**src/rtl/keypad_pkg.sv**
```systemverilog
// Shared types, key-code constants and helper functions for the 4x4 keypad decoder.
package keypad_pkg;

   typedef enum logic [1:0] {
      SCAN     = 2'd0,
      PRESS_DB = 2'd1,
      EMIT     = 2'd2,
      HOLD     = 2'd3
   } state_t;

   localparam logic [3:0] KEY_STAR = 4'd12;
   localparam logic [3:0] KEY_HASH = 4'd14;

   localparam logic [1:0] OP_ADD = 2'd0;
   localparam logic [1:0] OP_SUB = 2'd1;
   localparam logic [1:0] OP_MUL = 2'd2;
   localparam logic [1:0] OP_DIV = 2'd3;

   // Digit keys fill rows 0-2 as 1..9 in reading order; row 3 only holds '0'.
   function automatic logic [3:0] code_to_digit(input logic [3:0] code);
      logic [3:0] r;
      logic [3:0] c;
      r = 4'(code[3:2]);
      c = 4'(code[1:0]);
      if (code[3:2] == 2'd3) return 4'd0;
      return (r * 4'd3) + c + 4'd1;
   endfunction

   // Active-low one-hot pattern with bit idx low; used for column drive and row match.
   function automatic logic [3:0] low_mask(input logic [1:0] idx);
      return ~(4'b0001 << idx);
   endfunction

   // {valid, row index}: valid only when exactly one row is pulled low.
   function automatic logic [2:0] single_low(input logic [3:0] rows);
      case (rows)
         4'b1110: return 3'b100;
         4'b1101: return 3'b101;
         4'b1011: return 3'b110;
         4'b0111: return 3'b111;
         default: return 3'b000;
      endcase
   endfunction

endpackage

```
**src/rtl/keypad_sync.sv**
```systemverilog
// Two-flop synchronizer for the asynchronous keypad row lines; idles at all-released.
module keypad_sync (
   input  logic       clock,
   input  logic       reset_n,
   input  logic [3:0] d,
   output logic [3:0] q
);

   logic [3:0] meta;

   always_ff @(posedge clock or negedge reset_n) begin
      if (!reset_n) begin
         meta <= 4'b1111;
         q    <= 4'b1111;
      end else begin
         meta <= d;
         q    <= meta;
      end
   end

endmodule

```
**src/rtl/keypad_decoder.sv**
```systemverilog
// 4x4 keypad scanner/debouncer emitting one classified strobe per key press.
// KEYPAD_CLEAR_EN enables the clr_out strobe for '#'; otherwise '#' is swallowed.
module keypad_decoder
   import keypad_pkg::*;
#(
   parameter int unsigned SCAN_DIV     = 16,
   parameter int unsigned DEBOUNCE_CNT = 50000
) (
   input  logic       clock,
   input  logic       reset_n,
   input  logic [3:0] row_in,
   output logic [3:0] col_out,
   output logic       dig_out,
   output logic       op_out,
   output logic       bksp_out,
   output logic       clr_out,
   output logic [3:0] digit_val,
   output logic [1:0] op_code
);

   localparam int unsigned DIV_W = $clog2(SCAN_DIV) + 1;
   localparam int unsigned DB_W  = $clog2(DEBOUNCE_CNT) + 1;

   state_t           state;
   logic [DIV_W-1:0] div_cnt;
   logic [DB_W-1:0]  db_cnt;
   logic [1:0]       col_idx;
   logic [1:0]       col_next;
   logic [3:0]       key_code;
   logic [3:0]       rows_s;
   logic [2:0]       hit;

   keypad_sync u_row_sync (
      .clock   (clock),
      .reset_n (reset_n),
      .d       (row_in),
      .q       (rows_s)
   );

   assign col_next = col_idx + 2'd1;
   assign hit      = single_low(rows_s);

`ifndef KEYPAD_CLEAR_EN
   assign clr_out = 1'b0;
`endif

   // Scan / debounce / emit / release-wait sequencer with registered strobes.
   always_ff @(posedge clock or negedge reset_n) begin
      if (!reset_n) begin
         state     <= SCAN;
         div_cnt   <= '0;
         db_cnt    <= '0;
         col_idx   <= 2'd0;
         col_out   <= 4'b1110;
         key_code  <= 4'd0;
         dig_out   <= 1'b0;
         op_out    <= 1'b0;
         bksp_out  <= 1'b0;
         digit_val <= 4'd0;
         op_code   <= OP_ADD;
`ifdef KEYPAD_CLEAR_EN
         clr_out   <= 1'b0;
`endif
      end else begin
         dig_out  <= 1'b0;
         op_out   <= 1'b0;
         bksp_out <= 1'b0;
`ifdef KEYPAD_CLEAR_EN
         clr_out  <= 1'b0;
`endif
         case (state)
            SCAN: begin
               if (div_cnt == DIV_W'(SCAN_DIV - 1)) begin
                  div_cnt <= '0;
                  if (hit[2]) begin
                     key_code <= {hit[1:0], col_idx};
                     db_cnt   <= '0;
                     state    <= PRESS_DB;
                  end else begin
                     col_idx <= col_next;
                     col_out <= low_mask(col_next);
                  end
               end else begin
                  div_cnt <= div_cnt + DIV_W'(1);
               end
            end

            PRESS_DB: begin
               if (rows_s != low_mask(key_code[3:2])) begin
                  db_cnt  <= '0;
                  div_cnt <= '0;
                  state   <= SCAN;
               end else if (db_cnt == DB_W'(DEBOUNCE_CNT)) begin
                  state <= EMIT;
                  // Column 3 holds the operators; its row index is the op code.
                  if (key_code[1:0] == 2'd3) begin
                     op_out  <= 1'b1;
                     op_code <= key_code[3:2];
                  end else if (key_code == KEY_STAR) begin
                     bksp_out <= 1'b1;
                  end else if (key_code == KEY_HASH) begin
`ifdef KEYPAD_CLEAR_EN
                     clr_out <= 1'b1;
`endif
                  end else begin
                     dig_out   <= 1'b1;
                     digit_val <= code_to_digit(key_code);
                  end
               end else begin
                  db_cnt <= db_cnt + DB_W'(1);
               end
            end

            EMIT: begin
               db_cnt <= '0;
               state  <= HOLD;
            end

            HOLD: begin
               if (rows_s != 4'b1111) begin
                  db_cnt <= '0;
               end else if (db_cnt == DB_W'(DEBOUNCE_CNT)) begin
                  db_cnt  <= '0;
                  div_cnt <= '0;
                  col_idx <= col_next;
                  col_out <= low_mask(col_next);
                  state   <= SCAN;
               end else begin
                  db_cnt <= db_cnt + DB_W'(1);
               end
            end

            default: state <= SCAN;
         endcase
      end
   end

endmodule

```
**config.mk**
```make
export PLATFORM = ihp-sg13g2
export DESIGN_NAME = keypad_decoder
export DESIGN_NICKNAME = d
export VERILOG_FILES = /design/src/rtl/keypad_pkg.sv /design/src/rtl/keypad_sync.sv /design/src/rtl/keypad_decoder.sv
export SDC_FILE = /design/constraint.sdc
export NUM_CORES = 1
export LEC_CHECK = 0
export BUFFER_PORTS_ARGS = -buffer_cell sg13g2_buf_2
export CORE_ASPECT_RATIO = 0.75
export CORE_MARGIN = 20
export CORE_UTILIZATION = 59
export CTS_CLUSTER_DIAMETER = 120
export DETAILED_ROUTE_END_ITERATION = 10
export GPL_TIMING_DRIVEN = 0
export PLACE_DENSITY = 0.8
export SETUP_SLACK_MARGIN = 0.1
export SLEW_MARGIN = 20
export SYNTH_ARGS = -nofsm -noshare
export SYNTH_HDL_FRONTEND = slang
export SYNTH_SLANG_ARGS = --single-unit
```
**constraint.sdc**
```tcl
create_clock -name clock -period 1.48 [get_ports clock]
set_input_delay 0.148 -clock clock [delete_from_list [all_inputs] [get_ports clock]]
set_output_delay 0.148 -clock clock [all_outputs]
set_load 0.005 [all_outputs]
```
Word level (Yosys, flattened, before mapping)
Cells that the tools add are included.

operators by class
  equality and inequality tests = 23
  multiply operators = 1
  shift-type cells = 2
  add/sub/neg operators = 5
  multiplexer cells = 54
  reductions and logical operators = 10
  bitwise gates (word level) = 6

operators with widths
  cell                                                    number
  2-to-1 mux 17 bit                                       6
  one-hot mux 17 bit (4 select lines)                     1
  2-to-1 mux 4 bit                                        6
  2-to-1 mux 1 bit                                        22
  equality test 4 bit (second input constant)             5
  2-to-1 mux 2 bit                                        10
  2-to-1 mux 5 bit                                        4
  adder 17 x 1 -> 17 bit (second input constant)          1
  equality test 17 x 16 -> 1 bit (second input constant)  1
  one-hot mux 5 bit (3 select lines)                      1
  inequality test 2 bit (second input constant)           6
  one-hot mux 3 bit (4 select lines)                      1
  AND reduction 5 bit                                     2
  equality test 2 bit (second input constant)             4
  NOT 4 bit                                               2
  one-hot mux 2 bit (4 select lines)                      1
  one-hot mux 4 bit (2 select lines)                      1
  AND reduction 4 bit                                     2
  << shifter 1 x 2 -> 4 bit (first input constant)        2
  inequality test 3 bit (second input constant)           2
  AND reduction 3 bit                                     2
  AND reduction 6 bit                                     1
  adder 5 x 1 -> 5 bit (second input constant)            1
  equality test 5 x 4 -> 1 bit (second input constant)    1
  other kinds (13)                                        16

word-level totals
  input port bits = 6
  logic and storage cells = 114
  register bits = 51
  output and inout port bits = 14

Logic depth before layout (Yosys ltp)
Gate-level depths: netlist of run 1.

  depth in word-level cells = 9
  mapped depth = 9
  depth with buffers taken out = 6

Cells and area by module
From an unflattened synthesis of run 1, not the netlist that was laid out.

unflattened totals
  cells, all modules = 336
  area total of the unflattened synthesis = 5511.8 um^2

by module, submodules not included
  module          seq. area each (um^2)  area an instance (um^2)  times used  cells each
  keypad_decoder  2106.5                 5061.9                   1           320
  keypad_sync     391.9                  450.0                    1           16

Worst setup path after synthesis of run 1
OpenSTA, ideal clock, no wires.

  path kind = register -> register
  start = reg key_code[2]
  end = reg db_cnt[7]
  path buffers = 3
  arrival = 1.112 ns
  library setup time = 0.118 ns
  slack = 0.251 ns
  stages on the path, launching flop included = 10
  data required time = 1.362 ns
  clock period less this slack = 1.229 ns
  path through = dfrbpq_1 buf_8 mux2_1 and2_1 a22oi_1 buf_2 or2_2 buf_8 nand4_1 mux2_1

on the way
  longest elaborated chain between the ends = 5
  elaborated cells on any way between the ends = 7
  those cells by class = 2 x eq/ne; 1 x shift; 2 x mux; 1 x bitwise; 1 x reduce/logical

ends and longest elaborated chain
  item                                                                        line                   text
  from (decl)                                                                 keypad_decoder.sv:29   logic [3:0] key_code;
  from (signal assigned)                                                      keypad_decoder.sv:76   key_code <= {hit[1:0], col_idx};
  << shifter 1 x 2 -> 4 bit *                                                 keypad_pkg.sv:31       return ~(4'b0001 << idx);
  NOT 4 bit *                                                                 keypad_pkg.sv:31
  inequality test 4 bit *                                                     keypad_decoder.sv:89   if (rows_s != low_mask(key_code[3:2])) begin
  2-to-1 mux 17 bit or inequality test 3 bit (tied branches)                  --
  one-hot mux 17 bit (4 select lines) or AND reduction 3 bit (tied branches)  --
  to (signal assigned)                                                        keypad_decoder.sv:110  db_cnt <= db_cnt + DB_W'(1);
  to (signal assigned)                                                        keypad_decoder.sv:129  db_cnt <= db_cnt + DB_W'(1);
  to (decl)                                                                   keypad_decoder.sv:26   logic [DB_W-1:0] db_cnt;

Every way passes the cells marked *; elsewhere a longest branch is shown, timed or not.
A chain may end at the register's enable or synchronous reset.

Final worst setup path of run 1
  start = reg u_row_sync.q[3]
  end = reg db_cnt[2]

on the way
  longest elaborated chain between the ends = 4
  elaborated cells on any way between the ends = 13
  those cells by class = 8 x eq/ne; 4 x mux; 1 x reduce/logical

ends and longest elaborated chain
  item                                                                 line               text
  from (decl)                                                          keypad_sync.sv:6   output logic [3:0] q
  from (signal assigned)                                               keypad_sync.sv:17  q <= meta;
  equality test 4 x 3 -> 1 bit or equality test 4 bit (tied branches)  keypad_pkg.sv:36   case (rows)
  one-hot mux 3 bit (4 select lines)                                   keypad_pkg.sv:36
  inequality test 2 bit (no line)                                      --
  AND reduction 3 bit (no line)                                        --

Several ways; a longest one is shown, not always the timed one.

==> results of run 1 <==
==> power by group through the flow <==
| stage | logic, W | clock network [W] | registers, W |
|---|---|---|---|
| 2_1_floorplan | 0.000354 | 0 | 0.00206 |
| 3_3_place_gp | 0.000468 | 0 | 0.00206 |
| 3_5_place_dp | 0.000513 | 0 | 0.00207 |
| 4_1_cts | 0.000722 | 0.000556 | 0.00205 |
| 5_1_grt | 0.000937 | 0.000602 | 0.00206 |
| 6_report | 0.000873 | 0.000541 | 0.00206 |
==> path summary, 6_finish.rpt <==
| path | from | endpoint | slack, ns | cells after the start |
|---|---|---|---|---|
| setup / recovery | u_row_sync.q[3] | db_cnt[2] | -0.002 | 11 |
| hold / removal | u_row_sync.meta[1] | u_row_sync.q[1] | 0.20 | 0 |
| setup reg to reg | u_row_sync.q[3] | db_cnt[2] | -0.002 | 11 |
| hold reg to reg | u_row_sync.meta[1] | u_row_sync.q[1] | 0.20 | 0 |
| max in group asynchronous | reset_n | u_row_sync.meta[2] | 0.79 | 4 |
| min in group asynchronous | reset_n | db_cnt[16] | 0.25 | 2 |
==> cell families after synthesis <==
family                    after synthesis  share of synthesized area
DFF                                    51                      0.480
muxes                                  15                     0.0523
AOI/OAI and AO/OA                      67                      0.129
xor gates and xnor gates                6                     0.0167
other                                   1                    0.00139
and+or+nand+nor                       142                      0.259
buffers and inverters                  36                     0.0610
==> per-stage QoR <==
step | setup WS [ns] | instances
after floorplan | 0.251 | 318
after global placement | -0.0127 | 336
after detailed placement | -0.294 | 358
after CTS | 0.0613 | 398
after global routing | -0.0820 | 424
final | -0.00153 | 424
==> cell usage in the layout, fill, tap and decap left out, types with 11 or more instances in the layout <==
cell      instances
buf_1            54
a21oi_1          16
nor2_1           18
o21ai_1          32
buf_8            11
dfrbpq_1         42
and2_1           14
mux2_1           15
buf_4            13
buf_2            29
inv_1            25
nand2_1          21
==> routing by layer <==
metal / wire length (um) / vias to the layer above
Metal1: - / 1365
Metal2: 5440 / 1293
Metal3: 4730 / 221
Metal4: 1240 / 9
Metal5: 90 / -
==> registers in the layout, indices dropped and copies added, names as in the netlist <==
signal and cells:
bksp_out 1, col_idx 2, col_out 4, db_cnt 17, dig_out 1, digit_val 4, div_cnt 5, key_code 4
op_code 2, op_out 1, state 2, u_row_sync.meta 4, u_row_sync.q 4
==> area by class of cell <==
cell class | instances | area [um^2]
flip-flops and latches | 51 | 2510
clock inverters | 5 | 27.2
repair buffers | 92 | 1060
tie cells | 1 | 7.26
fillers | 274 | 1560
multi-input cells | 230 | 2510
clock buffers | 9 | 131
inverters | 20 | 109
plain buffers | 16 | 250
==> repair_timing <==
item / in CTS / in global routing
resized for setup: 43 / 37
pin swaps: 17 / 34
hold buffers: 4 / 0
hold endpoints to repair: 4 / 0
setup buffers: 22 / 26
endpoints found under the setup margin: 40 / 38
==> flow_summary.yaml, run 1 <==
clock_tree:
  tritoncts: "done"
  cts_max_level: 3
  cts_root_buf: "buf_4"
  clock_path_buffers: 2
  cts_sinks: 51
  tritoncts_buffers: 9
  clk-insertion-delay-late_ns: 0.24
  clkSlewWorstSetupHoldPaths_ns: 0.05
global_route:
  globalRoutemetal2Util: 0.197
  globalRouteTotalUtil: 0.0789
  metal4_capacity_usage_during_global_routing: 0.00559
  overflow: 0
  grt_pass1_wl_mm: 15.9
  grt_antenna_before_repair: 0
  globalRoute.busiestLayer: "Metal2"
  grt_pass1_vias: 2566
  grt.metal3_usage: 0.124
  grt_max_degree: 9
die:
  ios: 20
  floorplan.tapcells: 0
  core-area_um2: 8160
  die_h_um: 121
  design.die.area_um2: 18000
  initial_core_util: 0.637
  placementRows: 20
  die-width_um: 148
route:
  totalWireLength_mm: 11.5
  route.detailed.vias_per_inst: 6.81
  drt-wirelength-per-cell_um: 27.1
  drtAntennaViolNets: 0
  routed-via-count: 2888
  drt_iter0_markers: 222
  drc: 0
  detailedRoute.firstPassIterationCount: 5
synthesis:
  post_synth_most_frequent_cells: "dfrbpq_1 (51), o21ai_1 (32), nand2_1 (23)"
  ys_seq_area_frac: 0.480
  synth_area_um2: 5200
  synth_top_cell_area_share: 0.480
  yosysWarningCount: 1
  synth_flop_cell: "dfrbpq_1"
  synthesis.area_per_instance_um2: 16.4
  postSynthRegisterBits: 51
  yosysMostFrequentCell: "dfrbpq_1"
  yosysUniqueCellTypes: 35
  synth_area_leader_cell: "dfrbpq_1"
  syn-num-nets: 324
  post_synth_inst_count: 318
  cells_taking_the_most_area_after_synthesis: "dfrbpq_1 (48%), o21ai_1 (5.6%), mux2_1 (5.2%)"
timing:
  fanout_violations: 0
  setup_viol_count_final: 1
  timing.max_slew.rel_slack: 0.876
  hold-worst-slack_ns: 0.196
  finalClockSkew_ns: 0.0101
  max_freq_mhz: 675
  worst-slew-pin-transition_ns: 0.310
  setup_tns_ns: -0.00153
  final_worst_path_period_share: 1.00
  final_max_slew_viol_count: 0
  timing.final.ws_setup_ns: -0.00153
  grt_setup_unrepaired: "true"
  final_hold_vios: 0
  period_needed_ns: 1.48
placement:
  port_buffers: 18
  placed_cell_area_um2: 5530
  routabilityCongestion: 0.481
  dp.final_hpwl_mm: 6.85
final_layout:
  design_area_um2: 6610
  num-nets-final: 427
  antenna_cells_inserted: 0
  final_core_util: 0.809
  synthToLayoutAreaGrowth_pct: 27.0
  post_route_cells_drive_above_1_share: 0.241
power:
  p_int_w: 0.00267
  power.switching_fraction: 0.231
  vdd_ir_drop_max_mv: 7.91
  power.static_leakage_nw: 155
  power.density_nw_per_um2: 526
  power.share.sequential: 0.593
  switch_pwr_w: 0.000803
  power_frac_comb: 0.251
  clock_power_share: 0.156
  fin_total_pwr_w: 0.00347
setup_path:
  worst_setup_path_end_kind: "register"
  crit_path_start_kind: "register"
  crit_path_max_fanout: 8
  cp_common_cell: "buf_16"
  worst_ep_required_time_ns: 1.60
  critical_path.slowest_cell: "dfrbpq_1"
  path_class: "register to register"
  cp_data_arrival_time_ns: 1.61
  critical_path_cell_by_cell: "buf_4 > buf_16 > nand2b_1 > o21ai_1 > a22oi_1 > buf_2 > or2_2 > buf_8 > buf_16 > nand3_1 > mux2_1"
  cell_class_contributing_the_biggest_share_of_worst_path_delay: "buffers and inverters"
  cp.buffers_inverters: 5
  max_stage_delay_ns: 0.18
outcome:
  violated_checks: "negative setup slack"
  outcome: "finished, violations left"
run:
  max-cap-violations: 0
min_path:
  tightest_hold_check_type: "register to register"
(Power assumes the default switching activity.)
==> run 2, diff against run 1 <==
ABC_AREA = 1   (was unset)
PLACE_DENSITY = 0.81   (was 0.8)
==> flow_summary.yaml, run 2 <==
synthesis:
  syn-num-nets: 314
  postSynthRegisterBits: 51
  synthesis.area_per_instance_um2: 15.0
  ys_seq_area_frac: 0.540
  synth_area_um2: 4620
  synth_area_leader_cell: "dfrbpq_1"
  yosysWarningCount: 1
  synth_top_cell_area_share: 0.540
  yosysUniqueCellTypes: 29
  cells_taking_the_most_area_after_synthesis: "dfrbpq_1 (54%), nand2_1 (7.8%), nor2_1 (6.1%)"
  yosysMostFrequentCell: "dfrbpq_1"
  post_synth_most_frequent_cells: "dfrbpq_1 (51), inv_1 (50), nand2_1 (50)"
  synth_flop_cell: "dfrbpq_1"
  post_synth_inst_count: 308
timing:
  final_hold_vios: 0
  finalClockSkew_ns: 0.00756
  setup_viol_count_final: 0
  fanout_violations: 0
  timing.max_slew.rel_slack: 0.884
  period_needed_ns: 1.31
  worst-slew-pin-transition_ns: 0.292
  grt_setup_unrepaired: "true"
  max_freq_mhz: 765
  final_max_slew_viol_count: 0
  final_worst_path_period_share: 0.884
setup_path:
  worst_ep_required_time_ns: 1.60
  worst_setup_path_startpoint: "db_cnt[7]"
  path_class: "register to register"
  cp_data_arrival_time_ns: 1.43
  timing.rr.start: "db_cnt[7]"
  crit_path_start_kind: "register"
  rrSetupSlack_ns: 0.17
  worst_setup_path_end_kind: "register"
  crit_path_max_fanout: 5
route:
  drtAntennaViolNets: 0
  detailroute.wirelength.metal4_um: 226
  detailedRoute.firstPassIterationCount: 4
  totalWireLength_mm: 7.46
  route.detailed.vias_per_inst: 5.85
  detailroute.wirelength.metal3_mm: 3.48
  wl_metal2_mm: 3.75
  drt_iter0_markers: 84
  drc: 0
  routed-via-count: 2135
  drt-wirelength-per-cell_um: 20.4
placement:
  port_buffers: 18
  dp.final_hpwl_mm: 5.57
  place_inst: 336
  placed_cell_area_um2: 4860
  routabilityCongestion: 0.476
final_layout:
  fillCellCount: 370
  layout_commonest_cell: "inv_1"
  synthToLayoutAreaGrowth_pct: 12.9
  post_layout_nonfiller_instances: 365
  largest_register_ffs: 17
  antenna_cells_inserted: 0
  mostFrequentLayoutCells: "inv_1 (55), nand2_1 (48), dfrbpq_1 (40)"
  post_route_cells_drive_above_1_share: 0.197
  num-nets-final: 368
  reg_top3: "db_cnt (17), div_cnt (5)"
  final_core_util: 0.715
  max_flop_register: "db_cnt"
  design_area_um2: 5220
clock_tree:
  cts_root_buf: "buf_4"
  cts_sinks: 51
  clock_path_buffers: 2
  clkSlewWorstSetupHoldPaths_ns: 0.05
  clk-insertion-delay-late_ns: 0.24
  tritoncts_buffers: 9
  tritoncts: "done"
  cts_max_level: 3
power:
  vdd_ir_drop_max_mv: 6.43
  power_frac_comb: 0.179
  p_int_w: 0.00245
  power.density_nw_per_um2: 610
  power.share.sequential: 0.656
  power.switching_fraction: 0.231
  switch_pwr_w: 0.000734
  fin_total_pwr_w: 0.00318
  clock_power_share: 0.165
  power.static_leakage_nw: 152
run:
  max-cap-violations: 0
global_route:
  grt_antenna_before_repair: 0
  overflow: 0
  grt_max_degree: 9
  grt_pass1_vias: 2103
  grt_pass1_wl_mm: 11.9
  globalRouteTotalUtil: 0.0621
die:
  ios: 20
  placementRows: 19
  floorplan.tapcells: 0
  die-width_um: 142
  design.die.area_um2: 16600
  die_h_um: 117
  core-area_um2: 7310
  initial_core_util: 0.633
outcome:
  outcome: "completed"
min_path:
  tightest_hold_check_type: "register to register"
  hold_path.startpoint: "u_row_sync.meta[3]"
## run 2: worst paths after layout
check	end	depth (start not counted)
worst max-delay path	db_cnt[16]	11
worst min-delay path	u_row_sync.q[3]	0
worst max register to register	db_cnt[16]	11
worst min register to register	u_row_sync.q[3]	0
max in group asynchronous	u_row_sync.q[0]	5
min in group asynchronous	db_cnt[11]	3
## run 2: metal layers
| layer | up-vias | share of wire | track usage |
|---|---|---|---|
| Metal1 | 1146 | - | - |
| Metal2 | 940 | 0.50 | 0.144 |
| Metal3 | 49 | 0.47 | 0.108 |
| Metal4 | 0 | 0.030 | 0 |
| Metal5 | - | 0 | 0 |
## run 2: power groups by stage
stage	clock (W)	combinational (W)	sequential (W)
floorplan	0	0.000371	0.00209
global placement	0	0.000487	0.00210
detailed placement	0	0.000523	0.00210
CTS	0.000537	0.000538	0.00208
global route	0.000585	0.000635	0.00210
finish	0.000524	0.000571	0.00209
## run 2: stage by stage
step                setup TNS, ns  hold slack, ns  setup WS [ns]
detailed placement        -0.0660           0.184        -0.0389
global route                    0           0.201        0.00354
global placement                0           0.184          0.169
finish                          0           0.192          0.172
CTS                             0         0.00414          0.102
floorplan                       0           0.184          0.350
## run 2: cell families (layout without fill, tap and decap cells)
logic type | count (synthesis) | in the layout | share of synthesized area
and+or+nand+nor | 158 | 158 | 0.297
buffers and inverters | 56 | 113 | 0.0702
DFF | 51 | 51 | 0.540
AOI/OAI and AO/OA | 38 | 38 | 0.0784
xor gates and xnor gates | 4 | 4 | 0.0126
other | 1 | 1 | 0.00157
## run 2: what timing repair did
item / CTS / global route
resized for setup: 4 / 17
pin swaps: 0 / 11
hold endpoints to repair: 0 / 4
setup buffers: 0 / 11
hold buffers: 0 / 4
setup endpoints to repair: 15 / 27
## run 2: area by class of cell
class	instances	area [um^2]	share of cell area
repair buffers	43	399	0.0764
clock buffers	9	131	0.0250
multi-input cells	200	1820	0.348
tie cells	1	7.26	0.00139
flip-flops and latches	51	2520	0.482
clock inverters	5	27.2	0.00521
plain buffers	2	16.3	0.00313
inverters	54	308	0.0590
## run 2: worst max-delay path, cell delays in order, from the launching register on
cell and delay [ns]:
dfrbpq_1 0.25, nand2_1 0.08, inv_1 0.04, nand3_1 0.16, nor3_2 0.14, nand3_1 0.13, buf_1 0.11, nor2_2 0.06
nand3_1 0.07, nand2_1 0.05, nand2_1 0.06, nor2b_2 0.05
